===== config.mk =====
export PLATFORM = asap7
export DESIGN_NAME = shift_add_mul_ctrl
export DESIGN_NICKNAME = d
export VERILOG_FILES = /design/src/rtl/shift_mul_pkg.sv /design/src/rtl/shift_add_mul_ctrl_alu.sv /design/src/rtl/shift_add_mul_ctrl.sv
export SDC_FILE = /design/constraint.sdc
export NUM_CORES = 1
export LEC_CHECK = 0
export CAP_MARGIN = 30
export CORE_MARGIN = 0.5
export CORE_UTILIZATION = 60
export CORNER = BC
export DETAILED_ROUTE_END_ITERATION = 12
export DONT_BUFFER_PORTS = 1
export PLACE_DENSITY_LB_ADDON = 0.2
export SKIP_CTS_REPAIR_TIMING = 1
export SLEW_MARGIN = 40
export SYNTH_ARGS = -nofsm -noshare
export SYNTH_HDL_FRONTEND = slang
export SYNTH_SLANG_ARGS = --single-unit
export TNS_END_PERCENT = 5

===== constraint.sdc =====
# times in ps, capacitances in fF
create_clock -name clk -period 410 [get_ports clk]
set_clock_uncertainty 15 [all_clocks]
set_input_delay 0 -clock clk [delete_from_list [all_inputs] [get_ports clk]]
set_output_delay 0 -clock clk [all_outputs]
set_load 2 [all_outputs]

===== src/rtl/shift_mul_pkg.sv =====
// Shared types and constants for the 4-bit shift-and-add multiplier controller.
package shift_mul_pkg;
  typedef enum logic [1:0] {
    ST_IDLE  = 2'd0,
    ST_ADD   = 2'd1,
    ST_SHIFT = 2'd2,
    ST_DONE  = 2'd3
  } state_t;

  localparam logic [3:0] OP_ADD   = 4'b0000;
  localparam logic [3:0] OP_SHR   = 4'b1000;
  localparam int         NUM_ITER = 4;
endpackage


===== src/rtl/shift_add_mul_ctrl_alu.sv =====
// 4-bit ALU slice shared with the datapath: add with carry and logical shift right.
module shiftALU
  import shift_mul_pkg::*;
(
  input  logic [3:0] i_a,
  input  logic [3:0] i_b,
  input  logic       i_cin,
  input  logic [3:0] i_op,
  output logic [3:0] o_result,
  output logic       o_cout
);

  logic [4:0] w_sum;

  assign w_sum = {1'b0, i_a} + {1'b0, i_b} + {4'b0000, i_cin};

  always_comb begin
    o_result = i_a;
    o_cout   = 1'b0;
    case (i_op)
      OP_ADD: begin
        o_result = w_sum[3:0];
        o_cout   = w_sum[4];
      end
      OP_SHR: begin
        o_result = {1'b0, i_a[3:1]};
        o_cout   = i_a[0];
      end
      default: begin
        o_result = i_a;
        o_cout   = 1'b0;
      end
    endcase
  end

endmodule


===== src/rtl/shift_add_mul_ctrl.sv =====
// Sequential 4x4 unsigned multiplier: one ADD/SHIFT pair per multiplier bit,
// fixed 9-cycle latency from start to done, arithmetic on P_hi through shiftALU.
module shift_add_mul_ctrl
  import shift_mul_pkg::*;
(
  input  logic       clk,
  input  logic       rst,
  input  logic       start,
  input  logic [3:0] multiplicand,
  input  logic [3:0] multiplier,
  output logic       busy,
  output logic       done,
  output logic [7:0] product,
  output logic [3:0] alu_sel
);

  state_t     r_state;
  logic [3:0] r_m;
  logic [3:0] r_q;
  logic [3:0] r_p_hi;
  logic       r_c;
  logic [1:0] r_count;
  logic       r_busy;
  logic       r_done;
  logic [7:0] r_product;
  logic [3:0] r_alu_sel;

  logic [3:0] w_alu_op;
  logic [3:0] w_alu_res;
  logic       w_alu_cout;
  logic [3:0] w_p_hi_shift;
  logic [3:0] w_q_shift;
  logic       w_last_iter;

  assign w_alu_op     = (r_state == ST_SHIFT) ? OP_SHR : OP_ADD;
  // Carry re-enters at the top of P_hi; P_hi LSB drops into the top of Q.
  assign w_p_hi_shift = {r_c, w_alu_res[2:0]};
  assign w_q_shift    = {r_p_hi[0], r_q[3:1]};
  assign w_last_iter  = (r_count == 2'(NUM_ITER - 1));

  shiftALU u_alu (
    .i_a      (r_p_hi),
    .i_b      (r_m),
    .i_cin    (1'b0),
    .i_op     (w_alu_op),
    .o_result (w_alu_res),
    .o_cout   (w_alu_cout)
  );

  always_ff @(posedge clk) begin
    if (rst) begin
      r_state   <= ST_IDLE;
      r_m       <= 4'h0;
      r_q       <= 4'h0;
      r_p_hi    <= 4'h0;
      r_c       <= 1'b0;
      r_count   <= 2'd0;
      r_busy    <= 1'b0;
      r_done    <= 1'b0;
      r_product <= 8'h00;
      r_alu_sel <= OP_ADD;
    end else begin
      case (r_state)
        ST_IDLE: begin
          if (start) begin
            r_m       <= multiplicand;
            r_q       <= multiplier;
            r_p_hi    <= 4'h0;
            r_c       <= 1'b0;
            r_count   <= 2'd0;
            r_busy    <= 1'b1;
            r_alu_sel <= OP_ADD;
            r_state   <= ST_ADD;
          end
        end
        ST_ADD: begin
          if (r_q[0]) begin
            {r_c, r_p_hi} <= {w_alu_cout, w_alu_res};
          end else begin
            r_c <= 1'b0;
          end
          r_alu_sel <= OP_SHR;
          r_state   <= ST_SHIFT;
        end
        ST_SHIFT: begin
          r_p_hi    <= w_p_hi_shift;
          r_q       <= w_q_shift;
          r_c       <= 1'b0;
          r_count   <= r_count + 2'd1;
          r_alu_sel <= OP_ADD;
          if (w_last_iter) begin
            r_product <= {w_p_hi_shift, w_q_shift};
            r_busy    <= 1'b0;
            r_done    <= 1'b1;
            r_state   <= ST_DONE;
          end else begin
            r_state   <= ST_ADD;
          end
        end
        ST_DONE: begin
          r_done  <= 1'b0;
          r_state <= ST_IDLE;
        end
        default: r_state <= ST_IDLE;
      endcase
    end
  end

  assign busy    = r_busy;
  assign done    = r_done;
  assign product = r_product;
  assign alu_sel = r_alu_sel;

endmodule

===== asap7_excerpts/config.mk =====
# From asap7/config.mk (excerpt)
# The design's config.mk overrides what is set with ?=.
export DONT_USE_CELLS          = *x1p*_ASAP7* *xp*_ASAP7*
export DONT_USE_CELLS          += SDF* ICG*
export IO_PLACER_H             ?= M4
export IO_PLACER_V             ?= M5
export PLACE_DENSITY ?= 0.60
export MIN_ROUTING_LAYER       ?= M2
export MIN_CLK_ROUTING_LAYER   ?= M4
export MAX_ROUTING_LAYER       ?= M7

===== asap7_excerpts/tech.lef =====
# From asap7/lef/asap7_tech_1x_201209.lef (excerpt)
LAYER M1
  TYPE ROUTING ;
  DIRECTION VERTICAL ;
  PITCH 0.036 ;
  WIDTH 0.018 ;
END M1
LAYER M2
  TYPE ROUTING ;
  DIRECTION HORIZONTAL ;
  WIDTH 0.018 ;
  PITCH 0.045 0.036 ;
END M2
LAYER M3
  TYPE ROUTING ;
  DIRECTION VERTICAL ;
  PITCH 0.036 ;
  WIDTH 0.018 ;
END M3
LAYER M4
  TYPE ROUTING ;
  DIRECTION HORIZONTAL ;
  PITCH 0.048 ;
  WIDTH 0.024 ;
END M4
LAYER M5
  TYPE ROUTING ;
  DIRECTION VERTICAL ;
  PITCH 0.048 ;
  WIDTH 0.024 ;
END M5
LAYER M6
  TYPE ROUTING ;
  DIRECTION HORIZONTAL ;
  PITCH 0.064 ;
  WIDTH 0.032 ;
END M6
LAYER M7
  TYPE ROUTING ;
  DIRECTION VERTICAL ;
  PITCH 0.064 ;
  WIDTH 0.032 ;
  TYPE ROUTING ;
  DIRECTION VERTICAL ;
END M7
# From asap7/lef/asap7sc7p5t_28_R_1x_220121a.lef (excerpt)
SITE asap7sc7p5t
  CLASS CORE ;
  SIZE 0.054 BY 0.270 ;
END asap7sc7p5t

===== asap7_excerpts/setRC.tcl =====
# From asap7/setRC.tcl (excerpt)
# Resistance in kohm and capacitance in fF, per um of wire. Final timing uses extracted values instead.
set_layer_rc -layer M2 -resistance 4.62311E-02 -capacitance 1.84542E-01
set_layer_rc -layer M3 -resistance 3.63251E-02 -capacitance 1.53955E-01
set_layer_rc -layer M4 -resistance 2.03083E-02 -capacitance 1.89434E-01
set_layer_rc -layer M5 -resistance 1.93005E-02 -capacitance 1.71593E-01
set_layer_rc -layer M6 -resistance 1.18619E-02 -capacitance 1.76146E-01
set_layer_rc -layer M7 -resistance 1.25311E-02 -capacitance 1.47030E-01
set_wire_rc -signal -resistance 3.23151E-02 -capacitance 1.73323E-01
set_wire_rc -clock -resistance 5.13971E-02 -capacitance 1.44549E-01

===== asap7_excerpts/cells.lib =====
/* Excerpt of the cell library that the flow read, with its values unchanged. Cells: for some kinds
   of gate, the type with the most instances after synthesis of run 1. It also covers part of the
   worst setup path after synthesis of run 1. Some of that path's arcs have their delay table, in
   full. Of an arc's conditions, only those that set its delay on the path are kept. Units and
   nominal conditions, the same in each file, are given once. Everything else is left out. */
/* asap7/lib/NLDM/asap7sc7p5t_INVBUF_RVT_FF_nldm_220122.lib.gz */
library (asap7sc7p5t_INVBUF_RVT_FF_nldm_211120) {
  delay_model : table_lookup;
  capacitive_load_unit (1,ff);
  leakage_power_unit : "1pW";
  time_unit : "1ps";
  voltage_unit : "1V";
  input_threshold_pct_fall : 50;
  input_threshold_pct_rise : 50;
  nom_temperature : 0;
  nom_voltage : 0.77;
  output_threshold_pct_fall : 50;
  output_threshold_pct_rise : 50;
  slew_lower_threshold_pct_fall : 10;
  slew_lower_threshold_pct_rise : 10;
  slew_upper_threshold_pct_fall : 90;
  slew_upper_threshold_pct_rise : 90;
  operating_conditions (PVT_0P77V_0C) {
    process : 1;
    temperature : 0;
    voltage : 0.77;
  }
  cell (INVx1_ASAP7_75t_R) {
    area : 0.04374;
    leakage_power () {
      value : 32.6162;
    }
    pin (Y) {
      direction : output;
      function : "!A";
      max_capacitance : 46.08;
    }
    pin (A) {
      direction : input;
      capacitance : 0.683716;
      rise_capacitance : 0.683678;
      fall_capacitance : 0.683716;
    }
  }
}
/* asap7/lib/NLDM/asap7sc7p5t_SIMPLE_RVT_FF_nldm_211120.lib.gz */
library (asap7sc7p5t_SIMPLE_RVT_FF_nldm_250407) {
  lu_table_template (delay_template_7x7) {
    variable_1 : input_net_transition;
    variable_2 : total_output_net_capacitance;
  }
  cell (FAx1_ASAP7_75t_R) {
    area : 0.20412;
    pin (CON) {
      direction : output;
      function : "(!A * !B) + (!A * !CI) + (!B * !CI)";
      max_capacitance : 46.08;
      timing () {
        related_pin : "CI";
        timing_sense : negative_unate;
        timing_type : combinational;
        when : "(!A * B)";
        cell_rise (delay_template_7x7) {
          index_1 ("5, 10, 20, 40, 80, 160, 320");
          index_2 ("0.72, 1.44, 2.88, 5.76, 11.52, 23.04, 46.08");
          values ( \
            "13.4748, 17.357, 24.9282, 39.8634, 69.5852, 128.93, 247.564", \
            "14.9002, 18.8075, 26.4331, 41.4159, 71.1427, 130.533, 249.192", \
            "17.9819, 21.8717, 29.5052, 44.5427, 74.3594, 133.754, 252.422", \
            "23.0376, 27.7676, 35.8551, 50.8996, 80.7694, 140.195, 258.893", \
            "29.8491, 36.0523, 46.5197, 63.7903, 93.7402, 153.196, 271.911", \
            "39.5308, 47.439, 60.9668, 83.2717, 119.301, 179.353, 298.026", \
            "53.6574, 63.7387, 81.1901, 110.409, 157.159, 230.078, 350.627" \
          );
        }
      }
    }
    pin (SN) {
      direction : output;
      function : "(A * B * !CI) + (A * !B * CI) + (!A * B * CI) + (!A * !B * !CI)";
      max_capacitance : 46.08;
    }
    pin (A) {
      direction : input;
      capacitance : 2.04328;
      rise_capacitance : 2.04328;
      fall_capacitance : 2.0414;
    }
    pin (B) {
      direction : input;
      capacitance : 2.24198;
      rise_capacitance : 2.23871;
      fall_capacitance : 2.24198;
    }
    pin (CI) {
      direction : input;
      capacitance : 1.65129;
      rise_capacitance : 1.64904;
      fall_capacitance : 1.65129;
    }
  }
  cell (NAND2x1_ASAP7_75t_R) {
    area : 0.08748;
    cell_leakage_power : 73.0228;
    leakage_power () {
      value : 73.0228;
    }
    pin (Y) {
      direction : output;
      function : "(!A) + (!B)";
      max_capacitance : 46.08;
    }
    pin (A) {
      direction : input;
      capacitance : 1.07898;
      rise_capacitance : 1.07898;
      fall_capacitance : 1.04531;
    }
    pin (B) {
      direction : input;
      capacitance : 1.08055;
      rise_capacitance : 1.07894;
      fall_capacitance : 1.08055;
    }
  }
  cell (XOR2x2_ASAP7_75t_R) {
    area : 0.16038;
    pin (Y) {
      direction : output;
      function : "(A * !B) + (!A * B)";
      max_capacitance : 92.16;
      timing () {
        related_pin : "B";
        timing_sense : non_unate;
        timing_type : combinational;
        cell_rise (delay_template_7x7) {
          index_1 ("5, 10, 20, 40, 80, 160, 320");
          index_2 ("1.44, 2.88, 5.76, 11.52, 23.04, 46.08, 92.16");
          values ( \
            "23.7563, 26.3745, 30.8549, 38.8895, 54.2573, 84.6917, 145.422", \
            "25.3921, 28.0178, 32.4869, 40.5247, 55.8974, 86.3347, 147.082", \
            "28.3523, 30.9757, 35.4471, 43.4804, 58.8523, 89.293, 150.045", \
            "32.7811, 35.3928, 39.8584, 47.8967, 63.2699, 93.7107, 154.458", \
            "39.2371, 41.8523, 46.3264, 54.3679, 69.7531, 100.177, 160.907", \
            "48.7828, 51.403, 55.8866, 63.9474, 79.327, 109.777, 170.522", \
            "63.5591, 66.2051, 70.6985, 78.7952, 94.2042, 124.651, 185.44" \
          );
        }
      }
    }
    pin (A) {
      direction : input;
      capacitance : 0.995826;
      rise_capacitance : 0.918719;
      fall_capacitance : 0.995826;
    }
    pin (B) {
      direction : input;
      capacitance : 1.08174;
      rise_capacitance : 1.08174;
      fall_capacitance : 1.0752;
    }
  }
}
/* asap7/lib/NLDM/asap7sc7p5t_SEQ_RVT_FF_nldm_220123.lib */
library (asap7sc7p5t_SEQ_RVT_FF_nldm_220123) {
  lu_table_template (delay_template_7x7) {
    variable_1 : input_net_transition;
    variable_2 : total_output_net_capacitance;
  }
  cell (DFFHQNx1_ASAP7_75t_R) {
    area : 0.2916;
    leakage_power () {
      value : 150.698;
    }
    pin (QN) {
      direction : output;
      function : "IQN";
      max_capacitance : 46.08;
      timing () {
        related_pin : "CLK";
        timing_sense : non_unate;
        timing_type : rising_edge;
        cell_fall (delay_template_7x7) {
          index_1 ("5, 10, 20, 40, 80, 160, 320");
          index_2 ("0.72, 1.44, 2.88, 5.76, 11.52, 23.04, 46.08");
          values ( \
            "32.221, 35.789, 41.5655, 50.4255, 65.2031, 92.4605, 145.878", \
            "33.746, 37.3171, 43.095, 51.954, 66.7169, 93.9906, 147.409", \
            "36.461, 40.0331, 45.8049, 54.6668, 69.46, 96.7046, 150.123", \
            "40.3932, 43.9543, 49.7248, 58.5865, 73.3693, 100.627, 154.045", \
            "45.564, 49.1282, 54.8955, 63.7651, 78.5317, 105.809, 159.231", \
            "52.3004, 55.8437, 61.6145, 70.4879, 85.2735, 112.537, 165.966", \
            "60.604, 64.1543, 69.9242, 78.7897, 93.5819, 120.861, 174.31" \
          );
        }
      }
    }
    pin (CLK) {
      direction : input;
      capacitance : 0.52201;
      rise_capacitance : 0.517449;
      fall_capacitance : 0.52201;
    }
    pin (D) {
      direction : input;
      capacitance : 0.62135;
      rise_capacitance : 0.62135;
      fall_capacitance : 0.619256;
    }
    ff (IQN,IQNN) {
      clocked_on : "CLK";
      next_state : "!D";
    }
  }
}

# ---- Use of the excerpt's cells after synthesis of run 1
# cell count total_area_um2
set synth_cell_usage {}
lappend synth_cell_usage {DFFHQNx1 28 8.165}
lappend synth_cell_usage {INVx1 20 0.875}
lappend synth_cell_usage {NAND2x1 17 1.487}
lappend synth_cell_usage {FAx1 1 0.204}
lappend synth_cell_usage {XOR2x2 1 0.160}
lappend synth_cell_usage {{types not in the excerpt (32)} 104 11.533}
lappend synth_cell_usage {{all cells} 171 22.424}

# ---- Worst setup path after synthesis of run 1, arc by arc
# OpenSTA, ideal clock, no wires.
dict set report synth_path_start {
  kind {register to register}
  launch_clk_at_ps 0.0
}
# cell pins edge_in_out input_slew_ps fanout load_fF cell_delay_ps
set synth_path_arcs {}
lappend synth_path_arcs {DFFHQNx1 {CLK to QN} {rise to fall} 0.0 6 4.46 44.9}
lappend synth_path_arcs {OR2x2 {B to Y} {fall to fall} 32.1 1 1.65 23.9}
lappend synth_path_arcs {FAx1 {CI to CON} {fall to rise} 9.2 2 1.77 20.3}
lappend synth_path_arcs {XOR2x2 {B to Y} {rise to rise} 40.0 1 0.63 31.3}
lappend synth_path_arcs {OR3x1 {C to Y} {rise to rise} 7.2 1 1.01 12.4}
lappend synth_path_arcs {XNOR2x2 {B to Y} {rise to fall} 8.9 1 1.09 24.9}
lappend synth_path_arcs {AOI21x1 {A2 to Y} {fall to rise} 7.7 1 0.62 8.0}
dict set report synth_capture {
  t_arrival_ps 165.7
  required_time_ps 379.7
  path_slack_ps 214.1
}

==> results.json, run 1 <==
{
  "status": "finished, violations left",
  "violations": "negative hold slack",
  "clockBufferDepth": 2,
  "ys.flop_type": "DFFHQNx1",
  "synth_area_per_cell_um2": 0.131,
  "ant_nets": 0,
  "grt_usage_pct": 8.50,
  "die_h_um": 7.11,
  "rsz0062_at_grt": "false",
  "dp_cells": 203,
  "internal_power_mw": 0.151,
  "nets": 226,
  "synth_area_leaders": "DFFHQNx1 (36%), OA211x2 (7.3%), NAND2x1 (6.6%), AO21x1 (5.9%), INVx1 (3.9%)",
  "io_buffers": 0,
  "vias": 1634,
  "design.die.area_um2": 50.6,
  "antennaDiodeCount": 0,
  "p_switching_mw": 0.0605,
  "cts_tree": "built",
  "timing.rr.start": "r_state[0]",
  "cp-end-kind": "flip-flop",
  "final_cells": 257,
  "cellLeakagePower_nw": 15.9,
  "holdCritPathClass": "in2reg",
  "grt_pass1_vias": 1296,
  "period_needed_ps": 221,
  "synthArstFlopShare_pct": 0,
  "ys_top_cells_by_count": "DFFHQNx1 (28), INVx1 (20), NAND2x1 (17)",
  "slew_headroom_pct": 66.1,
  "post_dp_cell_area_um2": 22.1,
  "endpoint": "product[5]",
  "arrival_ps": 235,
  "yosysTopAreaCell": "DFFHQNx1",
  "hpwl_um": 248,
  "setup.worst_path.start_class": "flip-flop",
  "die_w_um": 7.11,
  "drv_slew": 0,
  "path_clk_slew_ps": 34,
  "finalWirelength_um": 384,
  "worstSetupPathType": "reg2reg",
  "p_clk_share_pct": 22.2,
  "ys_ff_latch": 28,
  "reg2reg_depth": 2,
  "startpoint": "r_state[0]",
  "tns_ps": 0,
  "ys_seq_area_share_pct": 36.4,
  "cts-root-buf": "BUFx2",
  "ir_drop_mv": 2.38,
  "finalSetupViolations": 0,
  "grt_pass1_wl_um": 548,
  "ios": 25,
  "r2r_setup_slack_ps": 189,
  "syn2layout_area_growth_pct": 16.4,
  "hold_viol_final": 1,
  "initial_core_util_pct": 62.4,
  "tightest_slew_ps": 109,
  "final_cell_area_um2": 26.1,
  "yosysWarnings": 1,
  "firstDrtPassIters": 3,
  "min_period_over_period_pct": 53.9,
  "cap_violations": 0,
  "power.density_nw_per_um2": 8100,
  "gp_congestion": 0.496,
  "num_rows": 22,
  "p_sw_share_pct": 28.6,
  "synth_area_um2": 22.4,
  "drt-initial-drc-count": 47,
  "clk_latency_ps": 38,
  "timing.hold.ws_ps": -0.264,
  "clock_sinks": 28,
  "grt_max_degree": 21,
  "worstPathMaxFanout": 17,
  "synth_top_area_share_pct": 36.4,
  "required_ps": 424,
  "combinationalPowerShare_pct": 21.8,
  "drc": 0,
  "viasPerCell": 6.36,
  "synth.most_common_cell": "DFFHQNx1",
  "wl_per_cell_um": 1.49,
  "synth_cell_type_count": 37,
  "drive_gt1_share_pct": 43.7,
  "synth_cells": 171,
  "coreArea_um2": 35.9,
  "grt-ovfl-total": 0,
  "fmax_mhz": 4530,
  "p_seq_share_pct": 56.0,
  "h-tree-depth": 1,
  "power_mw": 0.212,
  "r2r_end": "product[5]",
  "finish.utilization_pct": 72.6,
  "cts-buffers-inserted": 3
}
[per-stage QoR]
step	setup slack [ps]	hold WS, ps
6_report	189	-0.264
5_1_grt	181	0.262
4_1_cts	190	-63.6
3_5_place_dp	190	-19.2
3_3_place_gp	193	-19.2
2_1_floorplan	214	-5.44
[layout by cell type (no fill, tap or decap), drive strengths merged, types with 4 or more instances in the layout]
master   n
AND4     5
AND3     6
AND2     4
INV     23
AO21    15
OR3      7
AOI21    4
DFFHQN  28
NAND2   19
OA21     5
BUF     54
OA211   14
[worst max-delay path, cell delays in order (launching register included)]
cell and delay [ps]:
DFFHQNx1 87, AND3x1 72, OA211x2 33
[logic make-up (layout without fill, tap and decap cells)]
logic type / count (synthesis) / count (layout) / share of synthesized area (%)
compound gates: 49 / 49 / 25.1
simple gates: 49 / 49 / 20.7
buf+inv: 37 / 77 / 12.4
flops: 28 / 28 / 36.4
xor+xnor: 5 / 5 / 3.64
fa+ha+maj: 2 / 2 / 1.50
other cells: 1 / 3 / 0.195
[area by class of cell]
class / count / area [µm²]
Fill cell: 175 / 9.83
Multi-Input combinational cell: 105 / 11.4
Inverter: 23 / 1.11
Clock buffer: 4 / 0.335
Timing Repair Buffer: 50 / 3.65
Tie cell: 3 / 0.131
Sequential cell: 28 / 8.16
Tap cell: 44 / 1.28
[registers in the layout, summed over array words and instances (netlist names)]
register / cells
r_q: 4
r_m: 4
r_state: 2
busy: 1
r_c: 1
done: 1
alu_sel: 1
r_count: 2
r_p_hi: 4
product: 8
[worst min path at each step]
stage / startpoint / end / slack (ps) / depth (start not counted)
4_1_cts: rst / r_p_hi[0] / -64 / 1
6_report: start / r_c / -0.3 / 5
3_3_place_gp: rst / r_state[1] / -19 / 1
3_5_place_dp: rst / r_state[1] / -19 / 1
2_1_floorplan: rst / r_count[1] / -5 / 2
5_1_grt: start / r_c / 0.3 / 5
[power by group through the flow]
| stage | combinational, mW | clock (mW) | sequential, mW |
|---|---|---|---|
| after global routing | 0.0478 | 0.0500 | 0.119 |
| after global placement | 0.0324 | 0 | 0.122 |
| after CTS | 0.0326 | 0.0478 | 0.118 |
| after floorplan | 0.0392 | 0 | 0.118 |
| final | 0.0460 | 0.0470 | 0.118 |
| after detailed placement | 0.0325 | 0 | 0.122 |
[routing by layer]
layer,up-vias,wire (µm),global-route usage (%)
M1,657,-,-
M2,851,139,19.8
M3,109,200,17.0
M4,17,34,2.11
M5,0,10,2.51
M6,0,0,0
M7,-,0,0
Power figures use the tool's default switching activity.
==> run 2, diff against run 1 <==
==> constraint.sdc (replaced) <==
# times in ps, capacitances in fF
create_clock -name clk -period 218 [get_ports clk]
set_clock_uncertainty 15 [all_clocks]
set_input_delay 0 -clock clk [delete_from_list [all_inputs] [get_ports clk]]
set_output_delay 0 -clock clk [all_outputs]
set_load 2 [all_outputs]
==> run 2 against run 1 <==
Compared with the run above:
- the flow now finishes without violations
- global-route usage up 0.73 points
- register-to-register slack got worse by 170 ps
- wire length increased by 7.6%
- fmax up 12%
- combinational power is 100% higher
- core utilization grew 1.3 points
- final area rose by 1.7%
==> results.json, run 2 (synthesized netlist as in run 1, its figures left out) <==
{
  "status": "finished clean",
  "worstSetupPathType": "reg2reg",
  "cts-buffers-inserted": 3,
  "cp-end-kind": "flip-flop",
  "drc": 0,
  "worstPathMaxFanout": 4,
  "hpwl_um": 261,
  "m2_length_um": 154,
  "ios": 25,
  "arrival_ps": 214,
  "num_rows": 22,
  "clk_latency_ps": 39,
  "ant_nets": 0,
  "required_ps": 235,
  "fmax_mhz": 5080,
  "tns_ps": 0,
  "design.die.area_um2": 50.6,
  "m4_wirelength_um": 32,
  "grt_pass1_wl_um": 583,
  "h-tree-depth": 1,
  "min_period_over_period_pct": 90.2,
  "firstDrtPassIters": 3,
  "layout_common_cells": "BUFx2 (52), DFFHQNx1 (28), INVx1 (20)",
  "slew_headroom_pct": 81.3,
  "setup.worst_path.start_class": "flip-flop",
  "die_h_um": 7.11,
  "holdCritPathClass": "in2reg",
  "drt-initial-drc-count": 40,
  "r2r_setup_slack_ps": 21,
  "final_common_cell": "BUFx2",
  "dp_cells": 209,
  "cts_tree": "built",
  "grt_pass1_vias": 1353,
  "cellLeakagePower_nw": 16.5,
  "largest_reg_flops": 8,
  "hold_viol_final": 0,
  "clock_sinks": 28,
  "drive_gt1_share_pct": 45.0,
  "coreArea_um2": 35.9,
  "cts-root-buf": "BUFx2",
  "io_buffers": 0,
  "rsz0062_at_grt": "false",
  "cap_violations": 0,
  "clockBufferDepth": 2,
  "finalWirelength_um": 413,
  "initial_core_util_pct": 62.4,
  "gp_congestion": 0.492,
  "finalSetupViolations": 0,
  "dr_wl_m3_um": 215,
  "path_clk_slew_ps": 35,
  "grt-ovfl-total": 0,
  "syn2layout_area_growth_pct": 18.4,
  "drv_slew": 0,
  "grt_usage_pct": 9.23,
  "nets": 231,
  "fill_cells": 185,
  "period_needed_ps": 197,
  "antennaDiodeCount": 0,
  "die_w_um": 7.11,
  "final_cells": 262,
  "vias": 1686,
  "wl_per_cell_um": 1.58,
  "ir_drop_mv": 5.66,
  "viasPerCell": 6.44,
  "tightest_slew_ps": 60.0,
  "grt_max_degree": 21,
  "power.density_nw_per_um2": 15200
}
run 2: cell types whose count changed in the layout (fill, tap and decap cells not counted):
| cell | previous run | this run |
|---|---|---|
| BUFx3 | 0 | 6 |
| BUFx2 | 53 | 52 |
run 2: routing by layer:
layer	vias up	global-route usage [%]	share of wire [%]
M7	-	0	0
M6	0	0	0
M5	0	3.77	2.7
M4	19	2.28	7.7
M3	109	17.9	52
M2	891	21.2	37
M1	667	-	-
run 2: worst paths after layout:
check                                      from        end  cells after the start
worst max-delay path                     r_m[0]  r_p_hi[2]                      6
worst min-delay path            multiplicand[3]     r_m[3]                      5
worst max register to register           r_m[0]  r_p_hi[2]                      6
worst min register to register             busy       busy                      2
run 2: where the power goes:
group	switching, mW	leakage (nW)	internal (mW)
registers	0.0146	4.57	0.205
logic	0.0422	11.7	0.0507
clock network	0.0600	0.217	0.0300
run 2: final cells by class:
type / instances / area, µm² / area share (%)
Timing Repair Buffer: 55 / 4.10 / 15.4
Tap cell: 44 / 1.28 / 4.83
Multi-Input combinational cell: 105 / 11.4 / 43.1
Inverter: 23 / 1.11 / 4.17
Tie cell: 3 / 0.131 / 0.494
Clock buffer: 4 / 0.335 / 1.26
Sequential cell: 28 / 8.16 / 30.8
run 2: critical path, cell delays in order, from the launching register on:
cell,delay (ps)
DFFHQNx1,51
OR2x2,22
FAx1,22
XOR2x2,32
OR3x1,13
XNOR2x2,25
AOI21x1,8
run 2: metrics by stage:
step	cell area (µm²)	hold slack [ps]	worst slack, ps	utilization [%]	power [mW]
3_3_place_gp	22.6	-18.2	26.4	63.0	0.293
3_5_place_dp	22.6	-19.2	23.2	63.0	0.294
5_1_grt	26.6	0.155	16.0	73.9	0.410
6_report	26.6	0.0124	21.3	73.9	0.402
2_1_floorplan	22.5	-5.44	22.1	-	0.296
4_1_cts	23.0	-63.5	22.8	64.0	0.377
==> run 3, diff against run 2 <==
--- a/config.mk
+++ b/config.mk
@@ -7,8 +7,9 @@
 export LEC_CHECK = 0
 export CAP_MARGIN = 30
 export CORE_MARGIN = 0.5
-export CORE_UTILIZATION = 60
+export CORE_UTILIZATION = 35
 export CORNER = BC
+export CTS_CLUSTER_SIZE = 40
 export DETAILED_ROUTE_END_ITERATION = 12
 export DONT_BUFFER_PORTS = 1
 export PLACE_DENSITY_LB_ADDON = 0.2
==> run 3 against run 2 <==
Compared with the run above:
- critical path depth is the same
- wire length shrank 0.24%
- global-route usage shrank 3.2 points
- critical endpoint unchanged
- first-iteration DRC count grew 2.5%
- count of clock-buffer cells in the layout shrank 1
==> results.json, run 3 (synthesized netlist as in run 1, its figures left out) <==
{
  "min_period_over_period_pct": 90.2,
  "h-tree-depth": 1,
  "cp-end-kind": "flip-flop",
  "vias": 1645,
  "post_dp_cell_area_um2": 22.9,
  "arrival_ps": 213,
  "die_h_um": 9.00,
  "num_rows": 29,
  "pre_cts_ws_ps": 23.2,
  "grt_pass1_vias": 1370,
  "rsz0062_at_grt": "false",
  "finalWirelength_um": 412,
  "largest_reg_flops": 8,
  "wl_per_cell_um": 1.50,
  "viasPerCell": 5.98,
  "path_clk_slew_ps": 38,
  "finish.utilization_pct": 43.1,
  "drive_gt1_share_pct": 44.7,
  "design.die.area_um2": 81.1,
  "grt_pass1_wl_um": 615,
  "status": "finished clean",
  "layout_common_cells": "BUFx2 (53), DFFHQNx1 (28), INVx1 (20)",
  "slew_headroom_pct": 81.7,
  "tightest_slew_ps": 58.4,
  "firstDrtPassIters": 2,
  "cts-buffers-inserted": 3,
  "syn2layout_area_growth_pct": 19.6,
  "cap_violations": 0,
  "hpwl_um": 289,
  "drv_slew": 0,
  "die_w_um": 9.00,
  "final_cells": 275,
  "hold_viol_final": 0,
  "dp_cells": 221,
  "drc": 0,
  "fmax_mhz": 5080,
  "ios": 25,
  "grt_usage_pct": 6.06,
  "power.density_nw_per_um2": 14700,
  "nets": 230,
  "cellLeakagePower_nw": 16.4,
  "ant_nets": 0,
  "setup.worst_path.start_class": "flip-flop",
  "period_needed_ps": 197,
  "grt_max_degree": 21,
  "clk_latency_ps": 40,
  "cts-root-buf": "BUFx2",
  "cts_tree": "built",
  "clock_sinks": 28,
  "final_cell_area_um2": 26.8,
  "gp_congestion": 0.494,
  "tns_ps": 0,
  "drt-initial-drc-count": 41,
  "coreArea_um2": 62.2,
  "worstSetupPathType": "reg2reg",
  "required_ps": 234,
  "clockBufferDepth": 2,
  "final_common_cell": "BUFx2",
  "fin_ws_ps": 21.3,
  "worstPathMaxFanout": 4,
  "initial_core_util_pct": 36.1,
  "grt-ovfl-total": 0,
  "holdCritPathClass": "in2reg",
  "finalSetupViolations": 0,
  "ir_drop_mv": 3.37,
  "antennaDiodeCount": 0,
  "io_buffers": 0
}
[run 3: changes by cell type in the layout (fill, tap and decap cells not counted)]
cell | previous run | this run
BUFx4f | 1 | 0
INVx3 | 0 | 1
BUFx3 | 6 | 4
BUFx2 | 52 | 53
[run 3: routing by layer]
metal	global-route usage, %	up-vias	wire length (µm)
M1	-	666	-
M2	13.7	885	165
M3	12.1	80	208
M4	1.72	14	29
M5	1.96	0	8
M6	0	0	0
M7	0	-	0
[run 3: path summary, 6_finish.rpt]
check	startpoint	endpoint	slack (ps)	depth (start not counted)
max	r_m[0]	r_p_hi[2]	21	6
min	start	r_count[0]	2	5
max reg2reg	r_m[0]	r_p_hi[2]	21	6
min reg2reg	busy	busy	35	2
[run 3: critical path, cell delays in order (launching register included)]
cell      delay [ps]
DFFHQNx1          52
OR2x2             22
FAx1              22
XOR2x2            32
OR3x1             13
XNOR2x2           25
AOI21x1            8
[run 3: cell type report]
class,count,area [µm²]
fill,321,35.3
multi-input combinational,105,11.4
sequential,28,8.16
timing repair buffer,54,3.99
tap,58,1.69
inverter,23,1.11
clock buffer,3,0.219
tie,3,0.131
clock inverter,1,0.0729
[run 3: per-stage QoR]
step,hold slack (ps),total power [mW]
2_1_floorplan,-5.44,0.296
3_3_place_gp,-18.6,0.292
3_5_place_dp,-18.7,0.293
4_1_cts,-65.2,0.373
5_1_grt,1.60,0.406
6_report,1.56,0.395
[run 3: power by group]
group	leakage (nW)	switching [mW]	internal, mW
combinational	11.6	0.0408	0.0499
clock	0.179	0.0625	0.0219
sequential	4.57	0.0153	0.205
total	16.4	0.119	0.277
